File: config.mk
export PLATFORM = asap7
export DESIGN_NAME = mem_stage_flat
export DESIGN_NICKNAME = d
export VERILOG_FILES = /design/src/rtl/mem_stage_if.sv /design/src/rtl/mem_stage.sv /design/src/flat_wrapper.sv
export SDC_FILE = /design/constraint.sdc
export NUM_CORES = 1
export LEC_CHECK = 0
export ABC_AREA = 1
export ABC_CLOCK_PERIOD_IN_PS = 292
export BUFFER_PORTS_ARGS = -buffer_cell BUFx2_ASAP7_75t_R
export CAP_MARGIN = 5
export CORE_ASPECT_RATIO = 1.5
export CORE_MARGIN = 1
export CORE_UTILIZATION = 45
export CORNER = TC
export DETAILED_ROUTE_END_ITERATION = 8
export PLACE_DENSITY = 0.71
export SLEW_MARGIN = 20
export SYNTH_ARGS = -nofsm -noshare
export SYNTH_HDL_FRONTEND = slang
export SYNTH_SLANG_ARGS = --single-unit
File: constraint.sdc
# times in ps, capacitances in fF
create_clock -name clk -period 292 [get_ports clk]
set_input_delay 14.6 -clock clk [delete_from_list [all_inputs] [get_ports clk]]
set_output_delay 14.6 -clock clk [all_outputs]
set_load 1 [all_outputs]
File: src/rtl/mem_stage_if.sv
// rtl/mem_stage_if.sv - EX-to-MEM, data-memory and writeback signals of the memory stage
interface mem_stage_if;
  logic        ex_valid;
  logic [5:0]  ex_op;
  logic [31:0] ex_alu_out;
  logic [31:0] ex_wdata;
  logic [4:0]  ex_dest;
  logic        ex_zero;
  logic        flush;
  logic        mem_busy;
  logic        dmem_req;
  logic        dmem_we;
  logic [31:0] dmem_addr;
  logic [31:0] dmem_wdata;
  logic        dmem_ack;
  logic [31:0] dmem_rdata;
  logic        wb_valid;
  logic        wb_regwrite;
  logic [31:0] wb_data;
  logic [4:0]  wb_dest;
  logic        branch_taken;
  logic        mem_err;

  modport master (
    output ex_valid, ex_op, ex_alu_out, ex_wdata, ex_dest, ex_zero, flush,
    output dmem_ack, dmem_rdata,
    input  mem_busy, dmem_req, dmem_we, dmem_addr, dmem_wdata,
    input  wb_valid, wb_regwrite, wb_data, wb_dest, branch_taken, mem_err
  );

  modport slave (
    input  ex_valid, ex_op, ex_alu_out, ex_wdata, ex_dest, ex_zero, flush,
    input  dmem_ack, dmem_rdata,
    output mem_busy, dmem_req, dmem_we, dmem_addr, dmem_wdata,
    output wb_valid, wb_regwrite, wb_data, wb_dest, branch_taken, mem_err
  );
endinterface

File: src/rtl/mem_stage.sv
// rtl/mem_stage.sv - pipeline MEM stage: single outstanding lw/sw with ack timeout, ALU/branch pass-through to WB
module mem_stage #(
  parameter int TIMEOUT = 15
) (
  input  logic        clk,
  input  logic        rst_n,
  mem_stage_if.slave  bus
);
  localparam logic [5:0] OP_LW  = 6'h23;
  localparam logic [5:0] OP_SW  = 6'h2B;
  localparam logic [5:0] OP_BEQ = 6'h04;
  localparam logic [5:0] OP_BNE = 6'h05;
  localparam logic [4:0] TIMEOUT_CNT = 5'(TIMEOUT);

  typedef enum logic {IDLE, ACCESS} state_t;

  state_t      state, state_next;
  logic [3:0]  wait_cnt;
  logic [4:0]  dest_q;
  logic        load_q;
  logic        accept;
  logic        is_mem;
  logic        timeout_hit;

  function automatic logic writes_reg(input logic [5:0] op, input logic [4:0] dest);
    logic hit;
    case (op)
      6'h00, 6'h08, 6'h09, 6'h0C, 6'h0D, 6'h0E, 6'h23: hit = 1'b1;
      default:                                         hit = 1'b0;
    endcase
    return hit && (dest != 5'd0);
  endfunction

  assign bus.mem_busy = (state == ACCESS);
  assign accept       = bus.ex_valid & ~bus.flush & ~bus.mem_busy;
  assign is_mem       = (bus.ex_op == OP_LW) || (bus.ex_op == OP_SW);
  // The cycle whose missing ack would bring the wait count up to TIMEOUT aborts the access.
  assign timeout_hit  = (state == ACCESS) && !bus.dmem_ack &&
                        (({1'b0, wait_cnt} + 5'd1) == TIMEOUT_CNT);

  always_ff @(posedge clk or negedge rst_n) begin
    if (!rst_n) state <= IDLE;
    else        state <= state_next;
  end

  always_comb begin
    state_next = state;
    case (state)
      IDLE:    if (accept && is_mem)               state_next = ACCESS;
      ACCESS:  if (bus.dmem_ack || timeout_hit)    state_next = IDLE;
      default:                                     state_next = IDLE;
    endcase
  end

  always_ff @(posedge clk or negedge rst_n) begin
    if (!rst_n) begin
      wait_cnt         <= 4'd0;
      dest_q           <= 5'd0;
      load_q           <= 1'b0;
      bus.dmem_req     <= 1'b0;
      bus.dmem_we      <= 1'b0;
      bus.dmem_addr    <= 32'd0;
      bus.dmem_wdata   <= 32'd0;
      bus.wb_valid     <= 1'b0;
      bus.wb_regwrite  <= 1'b0;
      bus.wb_data      <= 32'd0;
      bus.wb_dest      <= 5'd0;
      bus.branch_taken <= 1'b0;
      bus.mem_err      <= 1'b0;
    end else begin
      bus.wb_valid     <= 1'b0;
      bus.branch_taken <= 1'b0;
      if (state == ACCESS) begin
        if (bus.dmem_ack) begin
          bus.dmem_req    <= 1'b0;
          bus.dmem_we     <= 1'b0;
          bus.wb_valid    <= 1'b1;
          bus.wb_dest     <= dest_q;
          bus.wb_regwrite <= load_q && (dest_q != 5'd0);
          bus.wb_data     <= load_q ? bus.dmem_rdata : bus.dmem_addr;
        end else if (timeout_hit) begin
          bus.dmem_req <= 1'b0;
          bus.dmem_we  <= 1'b0;
          bus.mem_err  <= 1'b1;
        end else begin
          wait_cnt <= wait_cnt + 4'd1;
        end
      end else if (accept) begin
        if (is_mem) begin
          bus.dmem_req   <= 1'b1;
          bus.dmem_we    <= (bus.ex_op == OP_SW);
          bus.dmem_addr  <= bus.ex_alu_out;
          bus.dmem_wdata <= (bus.ex_op == OP_SW) ? bus.ex_wdata : 32'd0;
          dest_q         <= bus.ex_dest;
          load_q         <= (bus.ex_op == OP_LW);
          wait_cnt       <= 4'd0;
        end else begin
          bus.wb_valid     <= 1'b1;
          bus.wb_data      <= bus.ex_alu_out;
          bus.wb_dest      <= bus.ex_dest;
          bus.wb_regwrite  <= writes_reg(bus.ex_op, bus.ex_dest);
          bus.branch_taken <= ((bus.ex_op == OP_BEQ) || (bus.ex_op == OP_BNE)) && bus.ex_zero;
        end
      end
    end
  end
endmodule
File: src/flat_wrapper.sv
// flat-port wrapper written by rule: the top's interface ports become plain ports
module mem_stage_flat 
#(
  parameter int TIMEOUT = 15
)
  (clk, rst_n, bus_ex_valid, bus_ex_op, bus_ex_alu_out, bus_ex_wdata, bus_ex_dest, bus_ex_zero, bus_flush, bus_dmem_ack, bus_dmem_rdata, bus_mem_busy, bus_dmem_req, bus_dmem_we, bus_dmem_addr, bus_dmem_wdata, bus_wb_valid, bus_wb_regwrite, bus_wb_data, bus_wb_dest, bus_branch_taken, bus_mem_err);
  mem_stage_if bus_i ();
  input  logic clk;
  input  logic rst_n;
  input wire logic [$bits(bus_i.ex_valid)-1:0] bus_ex_valid;
  input wire logic [$bits(bus_i.ex_op)-1:0] bus_ex_op;
  input wire logic [$bits(bus_i.ex_alu_out)-1:0] bus_ex_alu_out;
  input wire logic [$bits(bus_i.ex_wdata)-1:0] bus_ex_wdata;
  input wire logic [$bits(bus_i.ex_dest)-1:0] bus_ex_dest;
  input wire logic [$bits(bus_i.ex_zero)-1:0] bus_ex_zero;
  input wire logic [$bits(bus_i.flush)-1:0] bus_flush;
  input wire logic [$bits(bus_i.dmem_ack)-1:0] bus_dmem_ack;
  input wire logic [$bits(bus_i.dmem_rdata)-1:0] bus_dmem_rdata;
  output wire logic [$bits(bus_i.mem_busy)-1:0] bus_mem_busy;
  output wire logic [$bits(bus_i.dmem_req)-1:0] bus_dmem_req;
  output wire logic [$bits(bus_i.dmem_we)-1:0] bus_dmem_we;
  output wire logic [$bits(bus_i.dmem_addr)-1:0] bus_dmem_addr;
  output wire logic [$bits(bus_i.dmem_wdata)-1:0] bus_dmem_wdata;
  output wire logic [$bits(bus_i.wb_valid)-1:0] bus_wb_valid;
  output wire logic [$bits(bus_i.wb_regwrite)-1:0] bus_wb_regwrite;
  output wire logic [$bits(bus_i.wb_data)-1:0] bus_wb_data;
  output wire logic [$bits(bus_i.wb_dest)-1:0] bus_wb_dest;
  output wire logic [$bits(bus_i.branch_taken)-1:0] bus_branch_taken;
  output wire logic [$bits(bus_i.mem_err)-1:0] bus_mem_err;
  assign bus_i.ex_valid = bus_ex_valid;
  assign bus_i.ex_op = bus_ex_op;
  assign bus_i.ex_alu_out = bus_ex_alu_out;
  assign bus_i.ex_wdata = bus_ex_wdata;
  assign bus_i.ex_dest = bus_ex_dest;
  assign bus_i.ex_zero = bus_ex_zero;
  assign bus_i.flush = bus_flush;
  assign bus_i.dmem_ack = bus_dmem_ack;
  assign bus_i.dmem_rdata = bus_dmem_rdata;
  assign bus_mem_busy = bus_i.mem_busy;
  assign bus_dmem_req = bus_i.dmem_req;
  assign bus_dmem_we = bus_i.dmem_we;
  assign bus_dmem_addr = bus_i.dmem_addr;
  assign bus_dmem_wdata = bus_i.dmem_wdata;
  assign bus_wb_valid = bus_i.wb_valid;
  assign bus_wb_regwrite = bus_i.wb_regwrite;
  assign bus_wb_data = bus_i.wb_data;
  assign bus_wb_dest = bus_i.wb_dest;
  assign bus_branch_taken = bus_i.branch_taken;
  assign bus_mem_err = bus_i.mem_err;
  mem_stage #(.TIMEOUT(TIMEOUT)) u_core (.clk(clk), .rst_n(rst_n), .bus(bus_i));
endmodule
* Word level (Yosys, flattened, before mapping)
Index checks and enable logic that the tools add are counted.
** Storage, ports and cells
- Flip-flop bits (word level) :: 118
** Operators by class
- Equality and inequality tests :: 15
- Add/subtract/negate cells :: 2
- Bitwise gates (word level) :: 5
- Reduce and logical (&&, ||, !) cells :: 21
- Mux-type cells :: 41
** Operator list (count)
- $mux W32 :: 6
- $eq A6 B4 Y1 const B :: 5
- $mux W1 :: 25
- $mux W4 :: 5
- $mux W5 :: 4
- $eq A6 B3 Y1 const B :: 2
- $eq A6 B6 Y1 const B :: 2
- $reduce_and A3 Y1 :: 4
- $reduce_bool A5 Y1 :: 2
- $reduce_or A7 Y1 :: 1
- $logic_and A1 B1 Y1 :: 6
- $logic_not A6 Y1 :: 1
- $ne A2 B2 Y1 const B :: 3
- $add A4 B1 Y5 const B :: 1
- $eq A5 B4 Y1 const B :: 1
- $add A4 B1 Y4 const B :: 1
- $reduce_and A4 Y1 :: 1
- $reduce_bool A2 Y1 :: 2
- $logic_or A1 B1 Y1 :: 3
- $ne A3 B3 Y1 const B :: 1
- $not A1 Y1 :: 3
- $and A1 B1 Y1 :: 2
- $ne A2 B1 Y1 const B :: 1
- $pmux W1 S2 :: 1
- $logic_not A1 Y1 :: 1

* Logic depth before layout (Yosys ltp)
Gate-level depths: netlist of run 1.
- Word-level depth :: 10
- Mapped depth :: 9

* Least setup slack after synthesis of run 1
No wires, ideal clock.
- Path kind :: register to register
- From :: reg u_core.state (netlist: u_core.bus.mem_busy)
- To :: reg u_core.bus.wb_data[17] (netlist name)
- Setup slack :: 47.9 ps
- Stages on the path, launching flop included :: 8
- Setup time :: 22.8 ps
- Arrival :: 221.3 ps
- Cells stage by stage :: DFFASRHQNx1 -> BUFx4f -> NAND3x2 -> AOI21x1 -> BUFx3 -> BUFx3 -> OR3x1 -> NAND2x1
** Between the ends
- Cells in the longest elaborated chain, start to end :: 4
- Elaborated cells between the ends (all ways) :: 7
** Ends and longest elaborated chain
- start, declared :: RTL line mem_stage.sv:17 : state_t state, state_next;
- start signal, assigned :: RTL line mem_stage.sv:43 : else state <= state_next;
- $not A1 Y1 (no line)
- $and A1 B1 Y1 :: RTL line mem_stage.sv:35 : assign accept = bus.ex_valid & ~bus.flush & ~bus.mem_busy;
- $reduce_bool A2 Y1 (no line)
- $reduce_and A3 Y1 (no line)
Several ways; a longest one is shown, not always the timed one.
A chain may end at the register's enable or synchronous reset.

* Worst setup path after layout of run 1
- From :: reg u_core.state (netlist: u_core.bus.mem_busy)
- To :: reg u_core.bus.dmem_wdata[18] (netlist name)
** Between the ends
- Cells in the longest elaborated chain, start to end :: 3
** Ends and longest elaborated chain (RTL line)
- $not A1 Y1 (no line) (*)
- $and A1 B1 Y1 :: mem_stage.sv:35
- $reduce_and A3 Y1 (no line) (*)
Every way passes the cells marked *; elsewhere a longest branch is shown, timed or not.

==> results of run 1 <==
layout by cell type (no fill, tap or decap), types with 19 or more instances in the layout:
cell type and instances:
AO21x1 77, INVx1 152, NAND2x1 101, NOR2x1 123, DFFASRHQNx1 118, OR3x1 37
TIEHIx1 118, OAI21x1 41, AOI21x1 38, BUFx2 522, NAND2x2 19, BUFx10 21
cells by family after synthesis:
logic type	after synthesis	synth area share, %
buf+inv	199	10.9
simple gates	292	27.4
compound gates	159	16.4
other cells	1	0.0442
flops	118	45.2
through the flow:
| stage | setup slack [ps] | utilization, % | hold slack (ps) | std cells | power, mW |
|---|---|---|---|---|---|
| after floorplan | 47.9 | - | -6.56 | 886 | 0.817 |
| after global placement | 25.6 | 57.1 | 36.7 | 1214 | 0.953 |
| after detailed placement | 22.2 | 57.1 | 37.0 | 1214 | 0.956 |
| after CTS | 9.83 | 68.4 | -22.2 | 1497 | 1.58 |
| after global routing | 0.536 | 70.2 | -0.124 | 1551 | 1.65 |
| final | -1.23 | 70.2 | 3.10 | 1551 | 1.59 |
final cells by class:
type	count	area, um^2	share of cell area, %
tap	132	3.85	2.55
sequential	118	44.7	29.7
clock inverter	12	1.95	1.30
timing repair buffer	544	40.9	27.1
inverter	156	6.90	4.57
tie	118	5.16	3.42
multi-input combinational	451	43.3	28.8
clock buffer	20	3.95	2.62
power groups by stage:
stage,registers (mW),clock network [mW],logic (mW)
6_report,0.534,0.546,0.514
5_1_grt,0.539,0.569,0.541
4_1_cts,0.534,0.552,0.498
3_5_place_dp,0.541,0,0.415
3_3_place_gp,0.541,0,0.412
2_1_floorplan,0.532,0,0.285
worst max-delay path, delay by kind of cell (launching register included):
family	cells	cell delay (ps)
buffers and inverters	4	109
flip-flops	1	69
AO/OA/AOI/OAI	1	12
AND/OR/NAND/NOR	3	62
flip-flops by register name, indices dropped and copies added (netlist names), 4 cells and up:
name / cells
u_core.bus.dmem_addr: 32
u_core.bus.dmem_wdata: 32
u_core.bus.wb_data: 32
u_core.bus.wb_dest: 5
u_core.dest_q: 5
u_core.wait_cnt: 4
routing by layer:
layer	up-vias	part of all wire, %	global-route usage, %
M1	3477	-	-
M2	4611	31	21.6
M3	558	53	23.9
M4	145	11	3.40
M5	0	5.0	3.96
M6	0	0	0
M7	-	0	0
worst max-delay path by stage:
| stage | start | endpoint | depth (start not counted) |
|---|---|---|---|
| 2_1_floorplan | u_core.bus.mem_busy | u_core.bus.wb_data[17] | 7 |
| 3_3_place_gp | u_core.bus.mem_busy | u_core.bus.dmem_wdata[21] | 6 |
| 3_5_place_dp | u_core.bus.mem_busy | u_core.bus.wb_data[22] | 7 |
| 4_1_cts | u_core.bus.mem_busy | u_core.bus.dmem_addr[14] | 8 |
| 5_1_grt | u_core.bus.mem_busy | u_core.bus.dmem_addr[19] | 8 |
| 6_report | u_core.bus.mem_busy | u_core.bus.dmem_wdata[18] | 8 |
repair_timing:
item	in CTS	in global routing
resized for setup	0	1
hold buffers	250	53
endpoints found under the hold margin	154	44
setup buffers	1	1
setup endpoints to repair	1	6
==> results summary, run 1 <==
Summed over all nets, wire length on M4 after detailed routing comes to 275 um. The fraction of registers with async set or reset after synthesis is between 90% and 100%. The actual slew at the worst max-slew pin is 172 ps. about 220 I/O pins were placed.

Synthesis inferred 118 register bits. The hold violation count in the final report came out at 0. For this design the ratio of total power to cell area is ~11000 nW/um^2. The area of the core came out at ~210 um^2. The clock passes through at most 2 buffers. The initial core utilization is between 40% and 50%. The count of endpoints failing setup in the final report came out at 5.

The routed via count is ~8.8k. The number of max-slew violations in the final report came to 0. The mapped cell area is slightly below 100 um^2. The final cell area excluding filler cells came out at ~150 um^2. The register-to-register path setup slack is -1 ps. The checks that failed: setup timing. The clock arrives with 5.17 ps of skew.

The peak supply drop is ~4.3 mV. The post-route netlist has ~43% of its cells at a drive strength greater than 1. The final weighted congestion in routability-driven placement came out at around 0.57. The HPWL reported at the end of detailed placement is approximately 1600 um. The remaining max-slew budget at the tightest pin came out at about 46%. The first global-routing pass estimated 3980 um of wire. The proportion of power drawn by flip-flops and latches is around a third. The number of global-route vias before repair was around 8.4k. The startpoint identified for the worst hold timing path is bus_dmem_rdata[8].

The area after detailed placement is between 100 and 150 um^2. The data required time of the critical path is 355 ps. Per report_power, the clock group accounts for around a third of the total.

Walking the worst path, the cells encountered are BUFx3 > NAND3x2 > NOR2x2 > INVx2 > BUFx6f > NAND2x1 > OAI21x1 > BUFx2. The cell row count is 66. The worst-path maximum fanout is 31. The quantity of I/O buffers inserted on ports came out at 220. In this run, CTS created clock tree buffers numbering 17. The biggest area contributor in the post-synthesis netlist is DFFASRHQNx1. The internal portion of total power came out at around 1.1 mW. The total congestion overflow after global routing came out at 0. The wire length the detailed router placed on M2 came out at between 800 and 900 um. The worst hold path terminates at u_core.bus.wb_data[8]. The tree is rooted in a BUFx4.

For this run, the number of Yosys warnings is 1. The endpoint identified for the worst register-to-register timing path is u_core.bus.dmem_wdata[18]. The switching share of power is between 30% and 40%.

The area enclosed by the die boundary is around 280 um^2. The type of element capturing the critical path is a flop. The share of the synthesized area in the top cell type came out at 45.2%.

Sorting the synthesized cells by area gives the leading types as DFFASRHQNx1 (45%), NOR2x1 (11%), NAND2x1 (8.9%). The most used flip-flop cell after synthesis is DFFASRHQNx1. The x dimension of the die is roughly 14 um. Summed over all failing endpoints, the final setup total negative slack is -2.87 ps. The average vias per placed instance is 5.67. The clock transition at the registers of the reported paths came out at between 15 and 20 ps.

The clock insertion delay at the later pin of the skew report is 83 ps. The largest incremental delay on the critical path is between 60 and 70 ps. The largest net degree at the start of global routing is 66.

The classification of the worst-slack hold path is primary input to flop. The number of clock sinks seen by CTS is about 120. The final layout contains ~1.5k nets. Summed over all layers, the routed wires come to roughly 2600 um.

The global-route usage over all layers is approximately 11%. The tool flagged a number of max-cap violations equal to 0. The sequential share of the synthesized area is a little under half. The post-route minimum period is 293 ps.

The setup path with the least slack is of type flop to flop. The TritonCTS clock tree is built. The most frequent cell after synthesis is INVx1. The run finished, with violations left. The layout overhead on the synthesized area came out at 52.5%. The worst register-to-register path begins at u_core.bus.mem_busy. Data on the critical path arrives at its endpoint at ~360 ps. The post-route worst setup slack is -1.23 ps. The worst reg-to-reg path cell count came out at 8.

The maximum clock frequency is roughly 3400 MHz. The pre-antenna-repair detailed-routing pass consisted of 4 iterations. The share of the clock period used by the worst path came out at 100%. The initial detailed-routing violation count came out at 170. The mean post-synth cell area came out at 0.129 um^2.

The number of instances on the worst hold path came out at 7. The part of the power in combinational logic is about a third. The detailed-routed wire length on M3 came out at between 1000 and 1500 um. The vertical die dimension is around 20 um. Counting every instance in the synthesized netlist gives between 700 and 800. The CTS H-tree depth came out at 4. Setup repair after global routing left no endpoint under its margin. The routed length per placed instance came out at approximately 1.7 um. By count the netlist is led by INVx1 (152), NOR2x1 (123), DFFASRHQNx1 (118), NAND2x1 (101), AO21x1 (77).

The antenna cell count came out at 0. The reported leakage power came out at about 110 nW. The startpoint type of the worst setup path is a flop. The number of remaining DRC errors is 0.

The number of distinct library cell variants in the gate-level netlist after synthesis came out at 25. The slowest cell on the critical path is DFFASRHQNx1. Counting the fill cells in the layout gives approximately 1.0k.

For this design the total switching power over the nets is between 500 and 600 uW. The count of nets left with antenna violations once routing finished came out at 0.
Power figures use the tool's default switching activity.
==> run 2: changes to the inputs <==
- SETUP_SLACK_MARGIN: default -> 15.0
==> run 2 against run 1 <==
  * The flow now finishes without violations
  * Routed wire length rose by 2.1%
  * Clock power barely moved
  * Via count grew 2.2%
  * Critical path depth shrank 1
  * Sequential power hardly changed
  * Worst hold slack worse by 0.13 ps
  * Count of clock-buffer cells in the layout unchanged
  * Cell count is essentially flat
  * Critical path type unchanged
  * Largest cell class unchanged
==> results summary, run 2 (synthesis results as in run 1) <==
The setup TNS after final layout came out at 0 ps (was -2.87 ps). The post-route core utilization came out at 70.4% (was 70.2%). The average vias per placed instance came out at 5.79 (was 5.67). The CTS H-tree depth is 4 (unchanged). The type of element capturing the critical path is a flop (unchanged).

The vertical die dimension came out at 20.2 um (unchanged). The number of clock sinks seen by CTS is 118 (unchanged). Setup repair after global routing missed its margin: false (unchanged). The hold violation count in the final report was 0 (unchanged). The data required time of the critical path is 352 ps (was 355 ps). The post-layout total power was 1.58 mW (was 1.59 mW).

The actual slew at the worst max-slew pin is 176 ps (was 172 ps). The share of post-route cells with drive strength above 1 came out at 43.1% (was 42.9%). The number of nets with antenna violations after detailed routing is 0 (unchanged).

The startpoint type of the worst setup path is a flop (unchanged). The hold slack is 2.97 ps (was 3.10 ps). The classification of the worst-slack hold path was primary input to flop (unchanged).

The layout overhead on the synthesized area is 52.8% (was 52.5%). The global-route wire length before repair came out at 3970 um (was 3980 um). Run status: finished, final reports clean (was complete, but fails checks). The total congestion overflow after global routing came to 0 (unchanged). The detailed-routed wire length on M3 is 1390 um (was 1370 um). The routed via count came out at 8987 (was 8791).

The HPWL reported at the end of detailed placement came out at 1600 um (unchanged). The clock insertion delay at the later pin of the skew report came out at 83 ps (about the same). The largest net degree at the start of global routing came out at 66 (unchanged). The worst reg-to-reg path cell count came out at 7 (was 8).

The x dimension of the die came to 14.1 um (unchanged). The cell row count came out at 66 (unchanged). The initial detailed-routing violation count came out at 138 (was 170). Regs by FF count: u_core.bus.dmem_addr (32), u_core.bus.dmem_wdata (32), u_core.bus.wb_data (32) (unchanged). The fill cell total of the finished layout was 1018 (was 1028). The number of global-route vias before repair is 8368 (was 8440). The length of the first detailed-routing pass in iterations is 4 (unchanged). The maximum clock frequency came out at 3650 MHz (was 3410 MHz). The final weighted congestion in routability-driven placement is 0.567 (unchanged). The worst-path maximum fanout is 31 (unchanged). The power per unit of standard cell area came out at 10400 nW/um^2 (was 10600 nW/um^2). The peak supply drop came out at 4.43 mV (was 4.31 mV).

The wire length the detailed router placed on M2 was 823 um (was 805 um). The post-route minimum period came out at 274 ps (was 293 ps). The total length of routed M4 wires came out at 277 um (was 275 um). The TritonCTS clock tree was built (unchanged).

The number of instances on the worst hold path came out at 7 (unchanged). The number of nets at the end of the flow was 1520 (was 1519). The number of maximum-capacitance violations was 0 (unchanged). The area enclosed by the die boundary came out at 284 um^2 (unchanged). The number of top-level pins is 221 (unchanged).

The number of buffers added by the clock tree synthesis step came out at 17 (unchanged). The sequential standard cell area is 44.7 um^2 (unchanged). The clock tree skew after final layout was 5.01 ps (was 5.17 ps). The start point of the critical path is u_core.bus.mem_busy (unchanged). The number of max-slew violations in the final report is 0 (unchanged). The arrival time reported for the critical path endpoint came out at 334 ps (was 356 ps).

The number of remaining DRC errors came out at 0 (unchanged). Highest-count cells in the layout ignoring fill and taps: BUFx2 (522), INVx1 (152), NOR2x1 (121) (was BUFx2 (522), INVx1 (152), NOR2x1 (123)). The area of the multi-input gates came out at 43.5 um^2 (was 43.3 um^2).

The routed wire length came out at 2630 um (was 2580 um). The share of the clock period used by the worst path came to 93.9% (was 100%). The reg-to-reg critical path startpoint is u_core.bus.mem_busy (unchanged). The count of endpoints failing setup in the final report came to 0 (was 5). The beginning of the worst hold path is bus_dmem_rdata[8] (unchanged). The reported leakage power came out at 111 nW (was 113 nW). The kind of critical path is flop to flop (unchanged). The global-route usage over all layers is 10.9% (about the same). The initial core utilization is 46.1% (unchanged). The deepest clock path buffer count was 2 (unchanged). The remaining max-slew budget at the tightest pin came out at 44.9% (was 46.4%).

The area of the core is 215 um^2 (unchanged). The quantity of I/O buffers inserted on ports came to 220 (unchanged). The routed length per placed instance came out at 1.70 um (was 1.66 um).

The clock transition at the registers of the reported paths is 15 ps (about the same). The antenna cell count was 0 (unchanged). The cell chosen for the clock root is BUFx4 (unchanged).

The most frequent standard cell in the layout excluding fill and tap cells is BUFx2 (unchanged).
-- run 2: cell types whose count changed in the layout (fill, tap and decap cells not counted), sizes merged --
cell | before | now
BUF | 564 | 565
-- run 2: power breakdown --
part / internal (mW) / total, mW / switching, mW
clock network: 0.307 / 0.547 / 0.240
logic: 0.255 / 0.496 / 0.241
registers: 0.474 / 0.534 / 0.0596
total: 1.04 / 1.58 / 0.541
-- run 2: cell type report --
class | count | share of cell area, %
clock buffers | 20 | 2.62
tie cells | 118 | 3.42
flip-flops and latches | 118 | 29.6
well taps | 132 | 2.55
multi-input cells | 451 | 28.8
clock inverters | 12 | 1.29
repair buffers | 545 | 27.2
inverters | 156 | 4.57
-- run 2: worst max-delay path, stage by stage (launching register included) --
cell and delay (ps):
DFFASRHQNx1 69, BUFx3 33, NAND3x2 23, NOR2x2 19
INVx2 18, BUFx6f 35, NAND2x1 22, OAI21x1 12
-- run 2: metal layers --
layer	share of wire (%)	track usage [%]	vias to the layer above
M5	5.3	4.32	0
M3	53	24.0	662
M4	11	3.46	146
M1	-	-	3479
M6	0	0	0
M2	31	21.1	4700
M7	0	0	-
-- run 2: worst paths after layout --
kind,slack (ps),end
worst max-delay path,18,u_core.bus.dmem_wdata[17]
worst min-delay path,3,u_core.bus.wb_data[8]
worst max register to register,18,u_core.bus.dmem_wdata[17]
worst min register to register,57,u_core.bus.dmem_req
max in group asynchronous,213,u_core.bus.wb_dest[1]
min in group asynchronous,4,u_core.bus.dmem_addr[23]
-- run 2: what timing repair did --
action,CTS,global route
hold endpoints to repair,154,53
resized for setup,0,6
setup buffers,1,2
hold buffers,250,53
setup endpoints to repair,1,19
-- run 2: stage by stage --
| stage | worst slack [ps] | cells | area [um^2] |
|---|---|---|---|
| after floorplan | 47.9 | 886 | 104 |
| after global placement | 25.6 | 1214 | 123 |
| after detailed placement | 22.2 | 1214 | 123 |
| after CTS | 20.1 | 1497 | 147 |
| after global routing | 15.0 | 1552 | 151 |
| final | 17.9 | 1552 | 151 |
==> run 3: changes to the inputs <==
- ABC_CLOCK_PERIOD_IN_PS: 292 -> 232
- CAP_MARGIN: 5 -> default
- CTS_BUF_LIST: default -> BUFx16f_ASAP7_75t_R
- PLACE_DENSITY: 0.71 -> 0.74
- clock period: 292 -> 232 ps (I/O delays scaled with it)
==> run 3 against run 2 <==
  * The run now ends with setup timing unresolved
  * Core utilization down 0.60 points
  * Sequential power up 27%
  * Register-to-register slack worse by 32 ps
  * Combinational power up 23%
  * Critical path depth unchanged
  * Clock power up 48%
  * Count of clock-buffer cells in the layout down 3
  * Global-route usage up 0.25 points
  * Critical endpoint is now u_core.bus.dmem_addr[12]
==> results summary, run 3 (synthesis results as in run 1) <==
The clock transition at the registers of the reported paths came out at 11 ps (was 15 ps). The register-to-register path setup slack is -15 ps (was 18 ps). The share of the clock period used by the worst path came to 106% (was 93.9%). The start point of the critical path was u_core.bus.mem_busy (unchanged).

The number of nets at the end of the flow came out at 1409 (was 1520). The power per unit of standard cell area came out at 14000 nW/um^2 (was 10400 nW/um^2). The reported leakage power came out at 125 nW (was 111 nW).

The reg-to-reg critical path startpoint is u_core.bus.mem_busy (unchanged). The number of max-slew violations in the final report was 0 (unchanged). Setup repair after global routing missed its margin: true (was false). The worst reg-to-reg path cell count came out at 7 (unchanged). The routed length per placed instance is 1.74 um (was 1.70 um). The checks that failed: setup timing.

Highest-count cells in the layout ignoring fill and taps: BUFx2 (363), INVx1 (152), DFFASRHQNx1 (118), TIEHIx1 (118), NOR2x1 (101) (was BUFx2 (522), INVx1 (152), NOR2x1 (121)). The routed via count came to 8336 (was 8987). The number of maximum-capacitance violations was 0 (unchanged). The worst slack at placement came out at -12.7 ps (was 22.2 ps).

The layout overhead on the synthesized area came out at 51.5% (was 52.8%). The routed wire length came out at 2510 um (was 2630 um). The most frequent standard cell in the layout excluding fill and tap cells is BUFx2 (unchanged).

The number of instances on the worst hold path came out at 5 (was 7). The beginning of the worst hold path is bus_ex_wdata[25] (was bus_dmem_rdata[8]). The length of the first detailed-routing pass in iterations is 3 (was 4). The initial core utilization came out at 46.1% (unchanged). The part of the power in combinational logic is 29.1% (was 31.5%).

The post-route worst setup slack was -14.5 ps (was 17.9 ps). The maximum clock frequency came out at 4060 MHz (was 3650 MHz). The startpoint type of the worst setup path is a flop (unchanged). The global-route usage over all layers came to 11.1% (was 10.9%). The remaining max-slew budget at the tightest pin is 65.2% (was 44.9%). The number of global-route vias before repair came to 8185 (was 8368).

The data required time of the critical path came to 269 ps (was 352 ps). The number of nets with antenna violations after detailed routing is 0 (unchanged). The arrival time reported for the critical path endpoint came out at 284 ps (was 334 ps). The average vias per placed instance is 5.78 (was 5.79). The x dimension of the die came to 14.1 um (unchanged).

The peak supply drop is 5.87 mV (was 4.43 mV). The final weighted congestion in routability-driven placement came out at 0.565 (was 0.567). Run status: complete, but fails checks (was finished, final reports clean). The count of endpoints failing setup in the final report is 95 (was 0). The deepest clock path buffer count was 2 (unchanged). The proportion of power drawn by flip-flops and latches is 32.4% (was 33.9%).

The number of top-level pins came to 221 (unchanged). The area of the core came out at 215 um^2 (unchanged). The number of buffers added by the clock tree synthesis step is 17 (unchanged).

The hold slack came out at 5.49 ps (was 2.97 ps). The switching share of power is 32.0% (was 34.3%). The number of clock sinks seen by CTS is 118 (unchanged). The portion of total power attributed to the clock network is 38.5% (was 34.7%). The type of element capturing the critical path is a flop (unchanged). The TritonCTS clock tree is built (unchanged). The critical path's top delay family is buffers and inverters (unchanged). Regs by FF count: u_core.bus.dmem_addr (32), u_core.bus.dmem_wdata (32), u_core.bus.wb_data (32) (unchanged). The cell chosen for the clock root is BUFx16f (was BUFx4).

The clock insertion delay at the later pin of the skew report came out at 59 ps (was 83 ps). The clock tree skew after final layout came out at 5.42 ps (was 5.01 ps). The filler-free cell count of the finished design is 1441 (was 1552).

The end of the worst register-to-register path was u_core.bus.dmem_addr[12] (was u_core.bus.dmem_wdata[17]). The combined buffer and inverter count along the critical path came out at 3 (unchanged). The share of post-route cells with drive strength above 1 came to 41.0% (was 43.1%). The global-route wire length before repair is 4030 um (was 3970 um). The area enclosed by the die boundary is 284 um^2 (unchanged).

The initial detailed-routing violation count is 135 (was 138). The classification of the worst-slack hold path is primary input to flop (unchanged). The total congestion overflow after global routing came out at 0 (unchanged). The largest net degree at the start of global routing was 40 (was 66).

Ordered cell list for the critical path: BUFx3 > NAND3x2 > NOR2x2 > BUFx6f > BUFx6f > NOR2x2 > AO21x1 (was BUFx3 > NAND3x2 > NOR2x2 > INVx2 > BUFx6f > NAND2x1 > OAI21x1). The cell row count is 66 (unchanged). The post-route core utilization came out at 69.8% (was 70.4%). The actual slew at the worst max-slew pin came out at 111 ps (was 176 ps). The cell count after placement is 1251 (was 1214). The end of the worst hold path is u_core.bus.dmem_wdata[25] (was u_core.bus.wb_data[8]). The CTS H-tree depth is 4 (unchanged). The quantity of I/O buffers inserted on ports was 220 (unchanged). The kind of critical path is flop to flop (unchanged). The post-route minimum period came to 247 ps (was 274 ps). The number of remaining DRC errors came out at 0 (unchanged). The vertical die dimension is 20.2 um (unchanged). The largest incremental delay on the critical path is 60 ps (was 69 ps). The slowest cell on the critical path is DFFASRHQNx1 (unchanged). The hold violation count in the final report came to 0 (unchanged).

The antenna cell count came out at 0 (unchanged). The worst-path maximum fanout is 8 (was 31). The net switching power was 671 uW (was 541 uW). The internal portion of total power was 1.43 mW (was 1.04 mW). The HPWL reported at the end of detailed placement is 1750 um (was 1600 um).
## run 3: layout make-up
cell class | count | area [um^2]
fill | 971 | 64.9
tie | 118 | 5.16
clock inverter | 15 | 0.948
clock buffer | 17 | 5.45
multi-input combinational | 451 | 45.6
timing repair buffer | 434 | 37.0
inverter | 156 | 6.98
sequential | 118 | 44.7
tap | 132 | 3.85
## run 3: worst max path at each step
stage / end / slack [ps] / cells past startpoint
2_1_floorplan: u_core.bus.wb_data[17] / -5 / 7
3_3_place_gp: u_core.bus.dmem_addr[20] / -8 / 6
3_5_place_dp: u_core.bus.dmem_addr[9] / -13 / 7
4_1_cts: u_core.bus.wb_data[27] / -13 / 6
5_1_grt: u_core.bus.dmem_addr[7] / -20 / 7
6_report: u_core.bus.dmem_addr[12] / -15 / 7
## run 3: stage by stage
step | area (um^2) | total power [mW] | TNS [ps]
6_report | 150 | 2.10 | -773
4_1_cts | 149 | 2.10 | -704
3_3_place_gp | 128 | 1.24 | -295
2_1_floorplan | 106 | 1.05 | -86.4
3_5_place_dp | 128 | 1.24 | -519
5_1_grt | 150 | 2.16 | -1326
## run 3: what timing repair did
action | in CTS | in global routing
endpoints found under the setup margin | 117 | 118
setup buffers | 7 | 2
resized for setup | 42 | 17
hold buffers | 145 | 0
gates cloned | 5 | 0
endpoints found under the hold margin | 128 | 0
pin swaps | 3 | 12
## run 3: power groups by stage
stage	logic (mW)	registers, mW	clock network, mW
4_1_cts	0.607	0.679	0.813
3_3_place_gp	0.552	0.685	0
5_1_grt	0.642	0.685	0.836
3_5_place_dp	0.557	0.686	0
6_report	0.610	0.680	0.808
2_1_floorplan	0.370	0.678	0
## run 3: routing by layer
layer / routed length [um] / vias up / global-route usage, % / share of wire, %
M3: 1370 / 535 / 24.8 / 54
M6: 0 / 0 / 0 / 0
M5: 134 / 0 / 4.16 / 5.3
M1: - / 3257 / - / -
M2: 764 / 4424 / 21.7 / 30
M4: 244 / 120 / 3.19 / 9.7
M7: 0 / - / 0 / 0
## run 3: worst reg2reg max path: stages, from the launching register on
cell	delay [ps]
DFFASRHQNx1	60
BUFx3	27
NAND3x2	20
NOR2x2	28
BUFx6f	34
BUFx6f	29
NOR2x2	10
AO21x1	17
